[config.mk]
export PLATFORM = ihp-sg13g2
export DESIGN_NAME = pipeline_hazard_ctrl_flat
export DESIGN_NICKNAME = d
export VERILOG_FILES = /design/src/rtl/pipeline_hazard_ctrl_pkg.sv /design/src/rtl/pipeline_hazard_ctrl_if.sv /design/src/rtl/pipeline_hazard_ctrl_hazard_detect_unit.sv /design/src/rtl/pipeline_hazard_ctrl.sv /design/src/flat_wrapper.sv
export SDC_FILE = /design/constraint.sdc
export NUM_CORES = 1
export LEC_CHECK = 0
export ABC_CLOCK_PERIOD_IN_PS = 1000
export BUFFER_PORTS_ARGS = -buffer_cell sg13g2_buf_2
export CAP_MARGIN = 20
export CORE_MARGIN = 20
export CORE_UTILIZATION = 25
export CTS_BUF_LIST = sg13g2_buf_16
export DETAILED_ROUTE_END_ITERATION = 12
export GPL_ROUTABILITY_DRIVEN = 0
export GPL_TIMING_DRIVEN = 0
export HOLD_SLACK_MARGIN = 0.15
export PLACE_DENSITY = 0.48
export SLEW_MARGIN = 15
export SYNTH_ARGS = -nofsm -noshare
export SYNTH_HDL_FRONTEND = slang
export SYNTH_SLANG_ARGS = --single-unit
[constraint.sdc]
create_clock -name Clock -period 1 [get_ports Clock]
set_input_delay 0.15 -clock Clock [delete_from_list [all_inputs] [get_ports Clock]]
set_output_delay 0.15 -clock Clock [all_outputs]
set_load 0.1 [all_outputs]
[src/rtl/pipeline_hazard_ctrl_pkg.sv]
// Shared state encodings, wait-limit default and hazard-priority ordering for the pipeline hazard controller.
package pipeline_hazard_ctrl_pkg;

  typedef enum logic [1:0] {
    ST_RUN      = 2'd0,
    ST_MEM_WAIT = 2'd1,
    ST_ERR      = 2'd2
  } state_e;

  localparam int unsigned MEM_WAIT_MAX_DEFAULT = 15;
  localparam int unsigned WAIT_CNT_BITS        = 8;

  // Resolved action for one cycle. HZ_MEM doubles as "freeze everything".
  typedef enum logic [1:0] {
    HZ_NONE   = 2'd0,
    HZ_LU     = 2'd1,
    HZ_BRANCH = 2'd2,
    HZ_MEM    = 2'd3
  } hazard_e;

  function automatic hazard_e resolve_hazard(input logic mem_stall, input logic branch, input logic lu);
    if (mem_stall)   return HZ_MEM;
    else if (branch) return HZ_BRANCH;
    else if (lu)     return HZ_LU;
    else             return HZ_NONE;
  endfunction

endpackage

[src/rtl/pipeline_hazard_ctrl_if.sv]
// Hazard inputs from the datapath and enable/flush outputs back to the pipeline register groups.
interface pipeline_hazard_ctrl_if #(parameter int unsigned RegAddrBits = 5);
  logic                   Tick;
  logic [RegAddrBits-1:0] ID_Rs1;
  logic [RegAddrBits-1:0] ID_Rs2;
  logic                   ID_UsesRs1;
  logic                   ID_UsesRs2;
  logic                   EX_MemRead;
  logic [RegAddrBits-1:0] EX_Rd;
  logic                   EX_BranchTaken;
  logic                   MEM_Req;
  logic                   MEM_Ready;
  logic                   PC_En;
  logic                   IFID_En;
  logic                   IDEX_En;
  logic                   EXMEM_En;
  logic                   MEMWB_En;
  logic                   IFID_Flush;
  logic                   IDEX_Flush;
  logic                   EXMEM_Flush;
  logic                   MemTimeout;
  logic [1:0]             State;

  modport master (
    output Tick, ID_Rs1, ID_Rs2, ID_UsesRs1, ID_UsesRs2, EX_MemRead, EX_Rd,
           EX_BranchTaken, MEM_Req, MEM_Ready,
    input  PC_En, IFID_En, IDEX_En, EXMEM_En, MEMWB_En,
           IFID_Flush, IDEX_Flush, EXMEM_Flush, MemTimeout, State
  );

  modport slave (
    input  Tick, ID_Rs1, ID_Rs2, ID_UsesRs1, ID_UsesRs2, EX_MemRead, EX_Rd,
           EX_BranchTaken, MEM_Req, MEM_Ready,
    output PC_En, IFID_En, IDEX_En, EXMEM_En, MEMWB_En,
           IFID_Flush, IDEX_Flush, EXMEM_Flush, MemTimeout, State
  );
endinterface

[src/rtl/pipeline_hazard_ctrl_hazard_detect_unit.sv]
// Combinational load-use comparator: flags an ID source that matches the non-zero destination of a load in EX.
module hazard_detect_unit #(
  parameter int unsigned RegAddrBits = 5
) (
  input  logic [RegAddrBits-1:0] id_rs1_i,
  input  logic [RegAddrBits-1:0] id_rs2_i,
  input  logic                   id_uses_rs1_i,
  input  logic                   id_uses_rs2_i,
  input  logic                   ex_mem_read_i,
  input  logic [RegAddrBits-1:0] ex_rd_i,
  output logic                   load_use_o
);
  assign load_use_o = ex_mem_read_i & (ex_rd_i != '0) &
                      ((id_uses_rs1_i & (id_rs1_i == ex_rd_i)) |
                       (id_uses_rs2_i & (id_rs2_i == ex_rd_i)));
endmodule

[src/rtl/pipeline_hazard_ctrl.sv]
// Pipeline enable/flush sequencer: zero-cycle combinational stalls, one-cycle state update, sticky memory timeout.
// HAZARD_PERF_CNT_EN adds saturating load-use, memory-stall and branch-flush counters.
module pipeline_hazard_ctrl
  import pipeline_hazard_ctrl_pkg::*;
#(
  parameter int unsigned RegAddrBits = 5,
  parameter int unsigned MemWaitMax  = MEM_WAIT_MAX_DEFAULT
`ifdef HAZARD_PERF_CNT_EN
  , parameter int unsigned CntBits   = 16
`endif
) (
  input  logic                 Clock,
  input  logic                 Reset,
  pipeline_hazard_ctrl_if.slave hz
`ifdef HAZARD_PERF_CNT_EN
  , output logic [CntBits-1:0] LuStallCnt
  , output logic [CntBits-1:0] MemStallCnt
  , output logic [CntBits-1:0] FlushCnt
`endif
);

  localparam logic [WAIT_CNT_BITS-1:0] WAIT_LAST = WAIT_CNT_BITS'(MemWaitMax - 1);

  state_e                   state_q, state_d;
  logic [WAIT_CNT_BITS-1:0] wait_cnt_q, wait_cnt_d;
  logic                     timeout_q, timeout_d;
  logic                     load_use;
  logic                     mem_stall;
  hazard_e                  act;
  logic [4:0]               en;  // {PC, IFID, IDEX, EXMEM, MEMWB}
  logic [2:0]               fl;  // {IFID, IDEX, EXMEM}

  hazard_detect_unit #(.RegAddrBits(RegAddrBits)) u_hdu (
    .id_rs1_i      (hz.ID_Rs1),
    .id_rs2_i      (hz.ID_Rs2),
    .id_uses_rs1_i (hz.ID_UsesRs1),
    .id_uses_rs2_i (hz.ID_UsesRs2),
    .ex_mem_read_i (hz.EX_MemRead),
    .ex_rd_i       (hz.EX_Rd),
    .load_use_o    (load_use)
  );

  assign mem_stall = hz.MEM_Req & ~hz.MEM_Ready;

  always_comb begin
    state_d    = state_q;
    wait_cnt_d = wait_cnt_q;
    timeout_d  = timeout_q;
    act        = HZ_MEM;
    case (state_q)
      ST_RUN: begin
        act = resolve_hazard(mem_stall, hz.EX_BranchTaken, load_use);
        if (act == HZ_MEM) begin
          state_d    = ST_MEM_WAIT;
          wait_cnt_d = WAIT_CNT_BITS'(1);
          if (WAIT_LAST == '0) begin
            state_d   = ST_ERR;
            timeout_d = 1'b1;
          end
        end
      end
      ST_MEM_WAIT: begin
        if (hz.MEM_Ready) begin
          // Frozen stages re-present on release, so branch/LU are judged again here.
          act        = resolve_hazard(1'b0, hz.EX_BranchTaken, load_use);
          state_d    = ST_RUN;
          wait_cnt_d = '0;
        end else begin
          wait_cnt_d = wait_cnt_q + WAIT_CNT_BITS'(1);
          if (wait_cnt_q >= WAIT_LAST) begin
            state_d   = ST_ERR;
            timeout_d = 1'b1;
          end
        end
      end
      ST_ERR: ;
      default: state_d = ST_ERR;
    endcase
  end

  always_comb begin
    en = '0;
    fl = '0;
    if (!Reset) begin
      fl = 3'b111;
    end else if (hz.Tick) begin
      case (act)
        HZ_MEM:    en = 5'b00000;
        HZ_BRANCH: begin en = 5'b11111; fl = 3'b110; end
        HZ_LU:     begin en = 5'b00111; fl = 3'b010; end
        default:   en = 5'b11111;
      endcase
    end
  end

  assign {hz.PC_En, hz.IFID_En, hz.IDEX_En, hz.EXMEM_En, hz.MEMWB_En} = en;
  assign {hz.IFID_Flush, hz.IDEX_Flush, hz.EXMEM_Flush}               = fl;
  assign hz.MemTimeout = timeout_q;
  assign hz.State      = state_q;

  always_ff @(posedge Clock) begin
    if (!Reset) begin
      state_q    <= ST_RUN;
      wait_cnt_q <= '0;
      timeout_q  <= 1'b0;
    end else if (hz.Tick) begin
      state_q    <= state_d;
      wait_cnt_q <= wait_cnt_d;
      timeout_q  <= timeout_d;
    end
  end

`ifdef HAZARD_PERF_CNT_EN
  logic [CntBits-1:0] lu_cnt_q, mem_cnt_q, fl_cnt_q;
  logic               live, lu_ev, mem_ev, br_ev;

  assign live   = Reset & hz.Tick & ((state_q == ST_RUN) | (state_q == ST_MEM_WAIT));
  assign lu_ev  = live & (act == HZ_LU);
  assign mem_ev = live & (act == HZ_MEM);
  assign br_ev  = live & (act == HZ_BRANCH);

  always_ff @(posedge Clock) begin
    if (!Reset) begin
      lu_cnt_q  <= '0;
      mem_cnt_q <= '0;
      fl_cnt_q  <= '0;
    end else begin
      if (lu_ev  && !(&lu_cnt_q))  lu_cnt_q  <= lu_cnt_q  + CntBits'(1);
      if (mem_ev && !(&mem_cnt_q)) mem_cnt_q <= mem_cnt_q + CntBits'(1);
      if (br_ev  && !(&fl_cnt_q))  fl_cnt_q  <= fl_cnt_q  + CntBits'(1);
    end
  end

  assign LuStallCnt  = lu_cnt_q;
  assign MemStallCnt = mem_cnt_q;
  assign FlushCnt    = fl_cnt_q;
`endif

endmodule

[src/flat_wrapper.sv]
// flat-port wrapper written by rule: the top's interface ports become plain ports
module pipeline_hazard_ctrl_flat import pipeline_hazard_ctrl_pkg::*;
#(
  parameter int unsigned RegAddrBits = 5,
  parameter int unsigned MemWaitMax  = MEM_WAIT_MAX_DEFAULT

)
  (Clock, Reset, hz_Tick, hz_ID_Rs1, hz_ID_Rs2, hz_ID_UsesRs1, hz_ID_UsesRs2, hz_EX_MemRead, hz_EX_Rd, hz_EX_BranchTaken, hz_MEM_Req, hz_MEM_Ready, hz_PC_En, hz_IFID_En, hz_IDEX_En, hz_EXMEM_En, hz_MEMWB_En, hz_IFID_Flush, hz_IDEX_Flush, hz_EXMEM_Flush, hz_MemTimeout, hz_State);
  pipeline_hazard_ctrl_if #(.RegAddrBits(RegAddrBits)) hz_i ();
  input  logic Clock;
  input  logic Reset;
  input wire logic [$bits(hz_i.Tick)-1:0] hz_Tick;
  input wire logic [$bits(hz_i.ID_Rs1)-1:0] hz_ID_Rs1;
  input wire logic [$bits(hz_i.ID_Rs2)-1:0] hz_ID_Rs2;
  input wire logic [$bits(hz_i.ID_UsesRs1)-1:0] hz_ID_UsesRs1;
  input wire logic [$bits(hz_i.ID_UsesRs2)-1:0] hz_ID_UsesRs2;
  input wire logic [$bits(hz_i.EX_MemRead)-1:0] hz_EX_MemRead;
  input wire logic [$bits(hz_i.EX_Rd)-1:0] hz_EX_Rd;
  input wire logic [$bits(hz_i.EX_BranchTaken)-1:0] hz_EX_BranchTaken;
  input wire logic [$bits(hz_i.MEM_Req)-1:0] hz_MEM_Req;
  input wire logic [$bits(hz_i.MEM_Ready)-1:0] hz_MEM_Ready;
  output wire logic [$bits(hz_i.PC_En)-1:0] hz_PC_En;
  output wire logic [$bits(hz_i.IFID_En)-1:0] hz_IFID_En;
  output wire logic [$bits(hz_i.IDEX_En)-1:0] hz_IDEX_En;
  output wire logic [$bits(hz_i.EXMEM_En)-1:0] hz_EXMEM_En;
  output wire logic [$bits(hz_i.MEMWB_En)-1:0] hz_MEMWB_En;
  output wire logic [$bits(hz_i.IFID_Flush)-1:0] hz_IFID_Flush;
  output wire logic [$bits(hz_i.IDEX_Flush)-1:0] hz_IDEX_Flush;
  output wire logic [$bits(hz_i.EXMEM_Flush)-1:0] hz_EXMEM_Flush;
  output wire logic [$bits(hz_i.MemTimeout)-1:0] hz_MemTimeout;
  output wire logic [$bits(hz_i.State)-1:0] hz_State;
  assign hz_i.Tick = hz_Tick;
  assign hz_i.ID_Rs1 = hz_ID_Rs1;
  assign hz_i.ID_Rs2 = hz_ID_Rs2;
  assign hz_i.ID_UsesRs1 = hz_ID_UsesRs1;
  assign hz_i.ID_UsesRs2 = hz_ID_UsesRs2;
  assign hz_i.EX_MemRead = hz_EX_MemRead;
  assign hz_i.EX_Rd = hz_EX_Rd;
  assign hz_i.EX_BranchTaken = hz_EX_BranchTaken;
  assign hz_i.MEM_Req = hz_MEM_Req;
  assign hz_i.MEM_Ready = hz_MEM_Ready;
  assign hz_PC_En = hz_i.PC_En;
  assign hz_IFID_En = hz_i.IFID_En;
  assign hz_IDEX_En = hz_i.IDEX_En;
  assign hz_EXMEM_En = hz_i.EXMEM_En;
  assign hz_MEMWB_En = hz_i.MEMWB_En;
  assign hz_IFID_Flush = hz_i.IFID_Flush;
  assign hz_IDEX_Flush = hz_i.IDEX_Flush;
  assign hz_EXMEM_Flush = hz_i.EXMEM_Flush;
  assign hz_MemTimeout = hz_i.MemTimeout;
  assign hz_State = hz_i.State;
  pipeline_hazard_ctrl #(.RegAddrBits(RegAddrBits), .MemWaitMax(MemWaitMax)) u_core (.Clock(Clock), .Reset(Reset), .hz(hz_i));
endmodule
# Yosys cells after proc, flatten, opt, wreduce, memory -nomap -nowiden
# Index checks and enable logic that the tools add are counted.
[classes]
addsub = 1
n_lt_le_gt_ge = 1
n_eq_ne = 10
muxes = 19
n_bitwise = 8
n_reduce_logical = 6
[ops]
columns = ["cell", "count"]
rows = [
  ["8-bit two-way mux", 2],
  ["8-bit case mux with 2 select lines", 1],
  ["2-bit two-way mux", 7],
  ["5-bit == test", 2],
  ["5-bit two-way mux", 2],
  ["5-bit case mux with 2 select lines", 1],
  ["8-bit by 1-bit adder with 8-bit output (second input constant)", 1],
  ["2-bit == test (second input constant)", 4],
  ["8-bit by 4-bit >= comparator with 1-bit output (second input constant)", 1],
  ["4-bit AND reduction", 2],
  ["3-bit two-way mux", 2],
  ["2-bit case mux with 3 select lines", 1],
  ["3-bit case mux with 2 select lines", 1],
  ["1-bit bitwise AND", 5],
  ["5-bit nonzero test", 1],
  ["2-bit by 1-bit == test with 1-bit output (second input constant)", 2],
  ["2-bit case mux with 2 select lines", 1],
  ["3-bit by 2-bit inequality test with 1-bit output (second input constant)", 1],
  ["3-bit AND reduction", 1],
  ["2-bit logical NOT", 1],
  ["2-bit by 1-bit inequality test with 1-bit output (second input constant)", 1],
  ["1-bit NOT", 2],
  ["2-bit nonzero test", 1],
  ["1-bit two-way mux", 1],
  ["1-bit bitwise OR", 1],
]
[word_totals]
regBits = 11
out_inout_bits = 11
elab_cells = 48

# Logic depth before layout (Yosys ltp)
# Gate-level depths: netlist (run 1).
[depth]
word_depth = 13
mapped_depth = 6

# By module
# Synthesis (run 1) repeated with hierarchy kept, for this count alone.
[hier_totals]
hier_cells = 100
hier_area_um2 = 1447.9
[by_module_without_submodules]
columns = ["module", "instances", "cells_each", "area_per_inst_um2"]
rows = [
  ["pipeline_hazard_ctrl", 1, 83, 1208.4],
  ["hazard_detect_unit", 1, 17, 239.5],
]

# Worst setup path after synthesis (run 1)
# No wires, ideal clock.
[synth_timing]
kind = "register -> output"
from = "register u_core.state_q[0] (netlist: u_core.hz.State[0])"
to = "output port hz_PC_En"
arrival_ns = 2.705
required_ns = 0.850
path_slack_ns = -1.855
stages_incl_launch_ff = 6
path_cell_list = "dfrbpq_1 o21ai_1 nand2_1 nor2_1 nor2b_1 buf_1"
[synth_between]
elab_chain_len = 6
[synth_rtl]
columns = ["item", "line", "rtl"]
rows = [
  ["from (decl)", "pipeline_hazard_ctrl.sv:24", "state_e state_q, state_d;"],
  ["from (signal assigned)", "pipeline_hazard_ctrl.sv:107", "state_q <= state_d;"],
  ["2-bit by 1-bit == test with 1-bit output or 2-bit logical NOT (tied branches)", "pipeline_hazard_ctrl.sv:50", "case (state_q)"],
  ["2-bit case mux with 2 select lines (*)", "pipeline_hazard_ctrl.sv:50", ""],
  ["2-bit by 1-bit == test with 1-bit output or 2-bit == test (tied branches)", "pipeline_hazard_ctrl.sv:87", "case (act)"],
  ["5-bit case mux with 2 select lines (*)", "pipeline_hazard_ctrl.sv:87", ""],
  ["5-bit two-way mux (*)", "pipeline_hazard_ctrl.sv:86", "end else if (hz.Tick) begin"],
  ["5-bit two-way mux (*)", "pipeline_hazard_ctrl.sv:84", "if (!Reset) begin"],
  ["to (decl)", "flat_wrapper.sv:22", "output wire logic [$bits(hz_i.PC_En)-1:0] hz_PC_En;"],
]
# Mark *: on every way between the ends. The rest lies on a longest branch, timed or not.

# Worst setup path after layout (run 1)
[layout_timing]
from = "input port hz_EX_Rd[2]"
to = "output port hz_IDEX_Flush"
[layout_between]
elab_chain_len = 13
[layout_rtl]
columns = ["item", "line", "rtl"]
rows = [
  ["from (decl)", "flat_wrapper.sv:18", "input wire logic [$bits(hz_i.EX_Rd)-1:0] hz_EX_Rd;"],
  ["5-bit == test (on tied branches)", "pipeline_hazard_ctrl_hazard_detect_unit.sv:14, pipeline_hazard_ctrl_hazard_detect_unit.sv:15", ""],
  ["1-bit bitwise AND (on tied branches)", "pipeline_hazard_ctrl_hazard_detect_unit.sv:14, pipeline_hazard_ctrl_hazard_detect_unit.sv:15", ""],
  ["1-bit bitwise OR", "pipeline_hazard_ctrl_hazard_detect_unit.sv:14", "((id_uses_rs1_i & (id_rs1_i == ex_rd_i)) |"],
  ["1-bit bitwise AND (*)", "pipeline_hazard_ctrl_hazard_detect_unit.sv:13", "assign load_use_o = ex_mem_read_i & (ex_rd_i != '0) &"],
  ["1-bit two-way mux (*)", "pipeline_hazard_ctrl_pkg.sv:24", "else if (lu) return HZ_LU;"],
  ["2-bit two-way mux (*)", "pipeline_hazard_ctrl_pkg.sv:23", "else if (branch) return HZ_BRANCH;"],
  ["2-bit two-way mux", "pipeline_hazard_ctrl_pkg.sv:22", "if (mem_stall) return HZ_MEM;"],
  ["2-bit two-way mux", "pipeline_hazard_ctrl.sv:50", ""],
  ["2-bit case mux with 2 select lines (*)", "pipeline_hazard_ctrl.sv:50", ""],
  ["2-bit by 1-bit == test with 1-bit output or 2-bit == test (tied branches)", "pipeline_hazard_ctrl.sv:87", ""],
  ["3-bit case mux with 2 select lines (*)", "pipeline_hazard_ctrl.sv:87", ""],
  ["3-bit two-way mux (*)", "pipeline_hazard_ctrl.sv:86", ""],
  ["3-bit two-way mux (*)", "pipeline_hazard_ctrl.sv:84", ""],
  ["to (decl)", "flat_wrapper.sv:28", "output wire logic [$bits(hz_i.IDEX_Flush)-1:0] hz_IDEX_Flush;"],
]
# Mark *: on every way between the ends. The rest lies on a longest branch, timed or not. The select of a mux whose other input is x is not followed.

==> impl_metrics.env, run 1 <==
export IMPL_hold_violations=0
export IMPL_ir_worst_vdd_mv=7.60
export IMPL_synth_seq_cells=11
export IMPL_reg2reg_from="u_core.hz.State[0]"
export IMPL_avgSynthCellArea_um2=14.8
export IMPL_status="complete, but fails checks"
export IMPL_place_port_buffers=34
export IMPL_antenna_cells=0
export IMPL_ys_seq_area_share_pct=40.4
export IMPL_ant_nets=0
export IMPL_arrival_ps=1050
export IMPL_fmax_ghz=0.835
export IMPL_cts_buffers=3
export IMPL_avgViaCountPerCell=5.01
export IMPL_finalHoldWorstSlack_ps=291
export IMPL_failed_checks="negative setup slack"
export IMPL_drv_fanout=0
export IMPL_post_route_cells_drive_above_1_share_pct=39.1
export IMPL_sequentialPowerShare_pct=41.2
export IMPL_wl_per_cell_um=22.6
export IMPL_tritoncts="done"
export IMPL_firstDrtPassIters=3
export IMPL_grt_pass1_vias=760
export IMPL_yosys_top_cells_count="xor2_1, dfrbpq_1, nor2_1"
export IMPL_fin_ws_ps=-197
export IMPL_nWellTaps=0
export IMPL_timing_final_crit_share_pct=120
export IMPL_drv_cap=0
export IMPL_tightest_slew_ps=215
export IMPL_syn_area_um2=1330
export IMPL_period_needed_ps=1200
export IMPL_rows=18
export IMPL_critPathMaxFanout=3
export IMPL_criticalPathCategory="in2out"
export IMPL_holdPathStages=2
export IMPL_clkPwrFrac_pct=39.1
export IMPL_critPathCaptureType="output pin"
export IMPL_drt_iter0_markers=20
export IMPL_skew_ps=0.545
export IMPL_synth_ff_type="dfrbpq_1"
export IMPL_path_clk_slew_ps=20
export IMPL_fin_area_um2=2350
export IMPL_die_x_um=113
export IMPL_synthCells=90
export IMPL_overflow=0
export IMPL_power_density_nw_per_um2=626
export IMPL_die_y_um=113
export IMPL_reg2reg_depth=6
export IMPL_vias=756
export IMPL_core_area_um2=4930
export IMPL_reg2reg_to="u_core.wait_cnt_q[7]"
export IMPL_dp_hpwl_um=2580
export IMPL_p_leak_nw=185
export IMPL_grt_max_degree=8
export IMPL_clk_latency_ps=120
export IMPL_area_growth_syn_to_layout_pct=76.2
export IMPL_synth_top_area_share_pct=40.4
export IMPL_cts_root_buf="buf_16"
export IMPL_ys_warn_count=1
export IMPL_worstPathRequired_ps=850
export IMPL_hold_class="reg2reg"
export IMPL_holdPathEnd="u_core.hz.MemTimeout"
export IMPL_grt_total_usage_pct=3.30
export IMPL_clock_tree_buffer_depth=2
export IMPL_antenna_found_initial=0
export IMPL_wirelength_um=3410
export IMPL_intPower_mw=1.18
export IMPL_die_area_um2=12800
export IMPL_sw_frac_of_total_pct=19.4
export IMPL_drc=0
export IMPL_post_synth_num_cell_types=26
export IMPL_setup_violations_final=6
export IMPL_yosysMostFrequentCell="xor2_1"
export IMPL_grt_pass1_wl_um=4680
export IMPL_start_kind="input port"
export IMPL_synth_area_leader_cell="dfrbpq_1"
export IMPL_r2r_slack_ps=50
export IMPL_clock_sinks=11
export IMPL_pin_count=35
export IMPL_final_nets=176
export IMPL_holdBufCountCts=0
export IMPL_min_delay_start="u_core.hz.MemTimeout"
export IMPL_final_util_pct=47.6
export IMPL_synth_area_leaders="dfrbpq_1, xor2_1, nor2_1, a21oi_1, nand2_1"
export IMPL_crit_start="hz_EX_Rd[2]"
export IMPL_maxSlewHeadroom_pct=91.4
export IMPL_grt_setup_unrepaired="true"
export IMPL_place_area_um2=1750
export IMPL_htree_levels=1
export IMPL_drv_slew=0
export IMPL_initial_core_util_pct=27.0
export IMPL_p_sw_mw=0.286
export IMPL_combPwrFrac_pct=19.7
-- cells in the final DEF, fill, tap and decap left out, types with 3 or more instances in the layout --
master,count
a21oi_1,5
buf_1,8
buf_2,27
tiehi,11
xor2_1,14
nand3_1,3
buf_8,7
nand2_1,6
and2_1,4
xnor2_1,3
inv_1,6
dfrbpq_1,9
buf_16,9
nor2_1,9
o21ai_1,4
-- per-stage QoR --
| stage | worst slack (ps) | setup TNS (ps) | power, mW | std cells |
|---|---|---|---|---|
| 2_1_floorplan | -851 | -2980 | 0.743 | 100 |
| 3_5_place_dp | -310 | -1520 | 0.808 | 135 |
| 5_1_grt | -252 | -937 | 1.51 | 151 |
| 4_1_cts | -173 | -955 | 1.44 | 151 |
| 3_3_place_gp | -320 | -1030 | 0.805 | 134 |
| 6_report | -197 | -536 | 1.47 | 151 |
-- worst max-delay path, stage by stage --
cell and delay, ps:
buf_8 60, xor2_1 110, nor4_2 160, a22oi_1 150
buf_1 100, nor3_2 90, or2_2 130, buf_16 90
-- metal layers --
metal | wire (um) | global-route usage [%]
Metal2 | 1760 | 8.28
Metal3 | 1650 | 5.29
Metal4 | 1 | 0
Metal5 | 0 | 0
-- worst max path at each step --
stage               endpoint  slack, ps  cells after the start
2_1_floorplan       hz_PC_En       -850                      5
3_3_place_gp        hz_PC_En       -320                      8
3_5_place_dp        hz_PC_En       -310                      8
4_1_cts             hz_PC_En       -170                      7
5_1_grt        hz_IDEX_Flush       -250                      8
6_report       hz_IDEX_Flush       -200                      8
-- sequential cells by signal, indices dropped and copies added, names as in the netlist --
| signal | flops |
|---|---|
| u_core.hz.MemTimeout | 1 |
| u_core.hz.State | 2 |
| u_core.wait_cnt_q | 8 |
-- power by group through the flow --
| stage | clock, mW | combinational (mW) | sequential, mW |
|---|---|---|---|
| global placement | 0 | 0.194 | 0.611 |
| finish | 0.575 | 0.290 | 0.606 |
| floorplan | 0 | 0.126 | 0.616 |
| detailed placement | 0 | 0.199 | 0.610 |
| global route | 0.602 | 0.304 | 0.605 |
| CTS | 0.584 | 0.248 | 0.606 |
-- cell type report --
| cell class | instances | area (um^2) |
|---|---|---|
| Inverter | 5 | 27.2 |
| Fill cell | 283 | 2580 |
| Multi-Input combinational cell | 70 | 789 |
| Timing Repair Buffer | 47 | 699 |
| Clock inverter | 1 | 5.44 |
| Sequential cell | 11 | 543 |
| Buffer | 3 | 70.8 |
| Clock buffer | 3 | 136 |
| Tie cell | 11 | 79.8 |
-- cell families (layout without fill, tap and decap cells) --
group,Yosys count,after routing,share of synthesized area [%]
compound gates,12,12,8.98
xor+xnor,17,17,18.5
other cells,1,11,0.544
buf+inv,8,59,3.67
flops,11,11,40.4
simple gates,41,41,27.9
-- timing repair --
item / in CTS / in global routing
endpoints found under the setup margin: 14 / 13
pin swaps: 8 / 10
setup buffers: 12 / 3
gates resized for setup: 23 / 18
No activity file was read; power rests on OpenSTA's default activity.
==> run 2, diff against run 1 <==
--- a/config.mk
+++ b/config.mk
@@ -8,14 +8,14 @@
 export ABC_CLOCK_PERIOD_IN_PS = 1000
 export BUFFER_PORTS_ARGS = -buffer_cell sg13g2_buf_2
 export CAP_MARGIN = 20
-export CORE_MARGIN = 20
-export CORE_UTILIZATION = 25
+export CORE_AREA = 20 20 83 86
 export CTS_BUF_LIST = sg13g2_buf_16
 export DETAILED_ROUTE_END_ITERATION = 12
+export DIE_AREA = 0 0 103 106
 export GPL_ROUTABILITY_DRIVEN = 0
 export GPL_TIMING_DRIVEN = 0
 export HOLD_SLACK_MARGIN = 0.15
-export PLACE_DENSITY = 0.48
+export PLACE_DENSITY = 0.61
 export SLEW_MARGIN = 15
 export SYNTH_ARGS = -nofsm -noshare
 export SYNTH_HDL_FRONTEND = slang
==> impl_metrics.env, run 2 (synthesis gave the netlist of run 1 again) <==
export IMPL_period_needed_ps=1300
export IMPL_ir_worst_vdd_mv=3.89
export IMPL_drv_slew=0
export IMPL_drv_fanout=0
export IMPL_clock_tree_buffer_depth=2
export IMPL_pre_cts_slack_ps=-284
export IMPL_place_area_um2=1750
export IMPL_top_register="u_core.wait_cnt_q"
export IMPL_maxSlewHeadroom_pct=90.6
export IMPL_reg2reg_depth=7
export IMPL_place_port_buffers=34
export IMPL_start_kind="input port"
export IMPL_antenna_found_initial=0
export IMPL_die_x_um=103
export IMPL_p_leak_nw=114
export IMPL_nWellTaps=0
export IMPL_reg2reg_from="u_core.hz.State[0]"
export IMPL_drc=0
export IMPL_p_total_mw=1.48
export IMPL_setup_violations_final=7
export IMPL_cts_root_buf="buf_16"
export IMPL_initial_core_util_pct=35.3
export IMPL_final_util_pct=62.0
export IMPL_tightest_slew_ps=235
export IMPL_arrival_ps=1150
export IMPL_setup_tns_ps=-947
export IMPL_sw_frac_of_total_pct=20.0
export IMPL_htree_levels=1
export IMPL_avgViaCountPerCell=5.30
export IMPL_area_growth_syn_to_layout_pct=75.5
export IMPL_timing_final_crit_share_pct=130
export IMPL_vias=800
export IMPL_ant_nets=0
export IMPL_fin_ws_ps=-300
export IMPL_sequentialPowerShare_pct=41.0
export IMPL_critPathMaxFanout=3
export IMPL_die_y_um=106
export IMPL_finalHoldWorstSlack_ps=285
export IMPL_power_density_nw_per_um2=632
export IMPL_firstDrtPassIters=4
export IMPL_grt_max_degree=8
export IMPL_die_area_um2=10900
export IMPL_antenna_cells=0
export IMPL_final_common_cell="buf_2"
export IMPL_drv_cap=0
export IMPL_worstPathRequired_ps=850
export IMPL_wl_per_cell_um=24.6
export IMPL_grt_setup_unrepaired="true"
export IMPL_grt_pass1_vias=796
export IMPL_place_inst=135
export IMPL_rows=16
export IMPL_largest_reg_flops=8
export IMPL_intPower_mw=1.18
export IMPL_post_route_cells_drive_above_1_share_pct=39.1
export IMPL_pin_count=35
export IMPL_criticalPathCategory="in2out"
export IMPL_wirelength_um=3720
export IMPL_layoutNonFillerInstCount=151
export IMPL_crit_start="hz_EX_Rd[2]"
export IMPL_tritoncts="done"
export IMPL_fin_area_um2=2340
export IMPL_clkPwrFrac_pct=39.3
export IMPL_hold_violations=0
export IMPL_cts_buffers=3
export IMPL_combPwrFrac_pct=19.7
export IMPL_nFillCells=191
export IMPL_failed_checks="negative setup slack"
export IMPL_layout_common_cells="buf_2, xor2_1, tiehi"
export IMPL_reg2reg_to="u_core.wait_cnt_q[2]"
export IMPL_r2r_slack_ps=80
export IMPL_cp_endpoint="hz_PC_En"
export IMPL_p_sw_mw=0.296
export IMPL_clock_sinks=11
export IMPL_skew_ps=0.302
export IMPL_final_nets=176
export IMPL_grt_total_usage_pct=4.55
export IMPL_dp_hpwl_um=2520
export IMPL_grt_pass1_wl_um=5280
export IMPL_overflow=0
export IMPL_critPathCaptureType="output pin"
export IMPL_drt_iter0_markers=50
export IMPL_clk_latency_ps=120
export IMPL_core_area_um2=3770
export IMPL_status="complete, but fails checks"
export IMPL_fmax_ghz=0.769
export IMPL_path_clk_slew_ps=20
export IMPL_hold_class="in2reg"
==> run 2: power by group through the flow <==
| stage | Sequential, mW | Combinational (mW) | Clock, mW |
|---|---|---|---|
| global route | 0.606 | 0.306 | 0.607 |
| finish | 0.606 | 0.291 | 0.581 |
| detailed placement | 0.610 | 0.197 | 0 |
| global placement | 0.612 | 0.192 | 0 |
| CTS | 0.606 | 0.264 | 0.588 |
| floorplan | 0.616 | 0.126 | 0 |
==> run 2: routing by layer <==
| metal | vias up | track usage (%) | wire length, um |
|---|---|---|---|
| Metal3 | 13 | 6.42 | 1380 |
| Metal1 | 417 | - | - |
| Metal5 | - | 0 | 0 |
| Metal4 | 0 | 0 | 35 |
| Metal2 | 370 | 12.7 | 2300 |
==> run 2: how the worst min path moves through the flow <==
stage	endpoint	startpoint	slack [ps]	depth (start not counted)
after global placement	u_core.hz.MemTimeout	u_core.hz.MemTimeout	280	2
after floorplan	u_core.wait_cnt_q[0]	u_core.wait_cnt_q[0]	290	2
after CTS	u_core.hz.State[0]	hz_MEM_Req	280	5
final	u_core.hz.State[0]	hz_MEM_Req	290	5
after global routing	u_core.hz.State[0]	hz_MEM_Req	320	5
after detailed placement	u_core.hz.MemTimeout	u_core.hz.MemTimeout	290	2
==> run 2: layout make-up <==
cell class / count / area, um^2 / share of cell area, %
Multi-Input combinational cell: 70 / 793 / 33.9
Timing Repair Buffer: 47 / 686 / 29.3
Sequential cell: 11 / 543 / 23.2
Clock buffer: 3 / 136 / 5.81
Tie cell: 11 / 79.8 / 3.41
Buffer: 3 / 70.8 / 3.02
Inverter: 5 / 27.2 / 1.16
Clock inverter: 1 / 5.44 / 0.233
==> run 2: worst max-delay path, cell delays in order <==
cell and delay (ps):
buf_16 60, xor2_1 110, nor4_2 160, a22oi_1 150
buf_1 120, nor3_2 140, nor2b_2 90, buf_8 90
buf_16 80
==> run 2: repair_timing <==
| action | 4_1_cts | 5_1_grt |
|---|---|---|
| pin swaps | 6 | 7 |
| hold buffers | 0 | 0 |
| resized for setup | 28 | 10 |
| setup endpoints to repair | 8 | 12 |
| setup buffers | 11 | 2 |
==> run 3, diff against run 2 <==
--- a/config.mk
+++ b/config.mk
@@ -15,7 +15,7 @@
 export GPL_ROUTABILITY_DRIVEN = 0
 export GPL_TIMING_DRIVEN = 0
 export HOLD_SLACK_MARGIN = 0.15
-export PLACE_DENSITY = 0.61
+export PLACE_DENSITY = 0.63
 export SLEW_MARGIN = 15
 export SYNTH_ARGS = -nofsm -noshare
 export SYNTH_HDL_FRONTEND = slang
==> impl_metrics.env, run 3 (synthesis gave the netlist of run 1 again) <==
export IMPL_initial_core_util_pct=35.3
export IMPL_avgViaCountPerCell=5.09
export IMPL_pre_cts_slack_ps=-277
export IMPL_grt_max_degree=9
export IMPL_drc=0
export IMPL_finalHoldWorstSlack_ps=295
export IMPL_criticalPathCategory="reg2out"
export IMPL_drv_slew=0
export IMPL_cts_buffers=3
export IMPL_routed_wl_metal3_um=1370
export IMPL_holdPathStages=5
export IMPL_firstDrtPassIters=2
export IMPL_layout_common_cells="buf_2, xor2_1, tiehi, nor2_1, dfrbpq_1"
export IMPL_fmax_ghz=0.893
export IMPL_drt_iter0_markers=30
export IMPL_ir_worst_vdd_mv=6.28
export IMPL_grt_setup_unrepaired="true"
export IMPL_die_x_um=103
export IMPL_rows=16
export IMPL_sw_frac_of_total_pct=19.7
export IMPL_topRoutingLayerUsed="Metal3"
export IMPL_htree_levels=1
export IMPL_hold_class="in2reg"
export IMPL_grt_pass1_wl_um=5020
export IMPL_reg2reg_from="u_core.hz.State[0]"
export IMPL_core_area_um2=3770
export IMPL_cts_root_buf="buf_16"
export IMPL_fin_ws_ps=-120
export IMPL_clock_tree_buffer_depth=2
export IMPL_maxSlewHeadroom_pct=91.3
export IMPL_r2r_slack_ps=70
export IMPL_reg2reg_depth=6
export IMPL_status="complete, but fails checks"
export IMPL_place_area_um2=1750
export IMPL_place_port_buffers=34
export IMPL_ant_nets=0
export IMPL_grt_total_usage_pct=4.32
export IMPL_pin_count=35
export IMPL_wirelength_um=3280
export IMPL_dp_hpwl_um=2540
export IMPL_intPower_mw=1.17
export IMPL_fin_area_um2=2230
export IMPL_drv_fanout=0
export IMPL_start_kind="register"
export IMPL_critPathMaxFanout=4
export IMPL_drv_cap=0
export IMPL_area_growth_syn_to_layout_pct=67.5
export IMPL_top_register="u_core.wait_cnt_q"
export IMPL_tightest_slew_ps=218
export IMPL_nWellTaps=0
export IMPL_failed_checks="negative setup slack"
export IMPL_p_leak_nw=118
export IMPL_wl_per_cell_um=22.6
export IMPL_overflow=0
export IMPL_die_area_um2=10900
export IMPL_critPathCaptureType="output pin"
export IMPL_grt_pass1_vias=795
export IMPL_combPwrFrac_pct=18.4
export IMPL_clkPwrFrac_pct=40.0
export IMPL_skew_ps=0.452
export IMPL_largest_reg_flops=8
export IMPL_clock_sinks=11
export IMPL_hold_violations=0
export IMPL_timing_final_crit_share_pct=112
export IMPL_p_sw_mw=0.286
export IMPL_holdBufCountCts=0
export IMPL_antenna_found_initial=0
export IMPL_vias=738
export IMPL_drt_metal2_wl_um=1910
export IMPL_worstPathRequired_ps=850
export IMPL_routed_wl_metal4_um=0
export IMPL_arrival_ps=970
export IMPL_p_total_mw=1.46
export IMPL_holdPathEnd="u_core.hz.State[0]"
export IMPL_final_nets=170
export IMPL_post_route_cells_drive_above_1_share_pct=37.9
export IMPL_sequentialPowerShare_pct=41.6
export IMPL_power_density_nw_per_um2=652
export IMPL_reg2reg_to="u_core.wait_cnt_q[7]"
export IMPL_tritoncts="done"
export IMPL_setup_tns_ps=-313
export IMPL_min_delay_start="hz_MEM_Req"
export IMPL_setup_violations_final=4
export IMPL_path_clk_slew_ps=20
export IMPL_final_common_cell="buf_2"
export IMPL_die_y_um=106
export IMPL_clk_latency_ps=120
export IMPL_period_needed_ps=1120
export IMPL_antenna_cells=0
## run 3: changes by cell type in the layout (fill, tap and decap cells not counted), sizes merged
cell,change
buf,-6
## run 3: layout make-up
class,instances,area (um^2)
tie cells,11,79.8
multi-input cells,70,786
fillers,202,1540
repair buffers,43,633
clock inverters,1,5.44
clock buffers,3,136
plain buffers,1,23.6
flip-flops and latches,11,543
inverters,5,27.2
## run 3: power by group through the flow
stage	Clock (mW)	Combinational (mW)	Sequential [mW]
after floorplan	0	0.126	0.616
after global placement	0	0.192	0.611
after detailed placement	0	0.198	0.610
after CTS	0.585	0.252	0.605
after global routing	0.602	0.285	0.605
final	0.582	0.268	0.605
## run 3: metal layers
layer   track usage, %  vias up
Metal1               -      406
Metal2            12.0      332
Metal3            6.12        0
Metal4               0        0
Metal5               0        -
## run 3: how the worst max path moves through the flow
stage / slack (ps) / from / depth (start not counted) / endpoint
2_1_floorplan: -850 / u_core.hz.State[0] / 5 / hz_PC_En
3_3_place_gp: -270 / hz_EX_Rd[0] / 8 / hz_PC_En
3_5_place_dp: -280 / hz_EX_Rd[0] / 8 / hz_PC_En
4_1_cts: -120 / u_core.hz.State[0] / 5 / hz_IFID_En
5_1_grt: -180 / hz_EX_Rd[4] / 8 / hz_PC_En
6_report: -120 / u_core.hz.State[0] / 6 / hz_PC_En
## run 3: critical path: stages, from the launching register on
cell,delay (ps)
dfrbpq_2,180
o21ai_1,130
nand2_2,80
nor2_2,100
nor2b_2,170
buf_8,100
buf_16,80
## run 3: repair_timing
action                     CTS  global route
gates resized for setup     21             8
pin swaps                   14            10
setup endpoints to repair   11            12
setup buffers                4             4
## run 3: stage by stage
stage                     cells  util, %
after floorplan             100        -
after global placement      134     46.3
after detailed placement    135     46.4
after CTS                   143     57.0
after global routing        145     59.2
final                       145     59.2
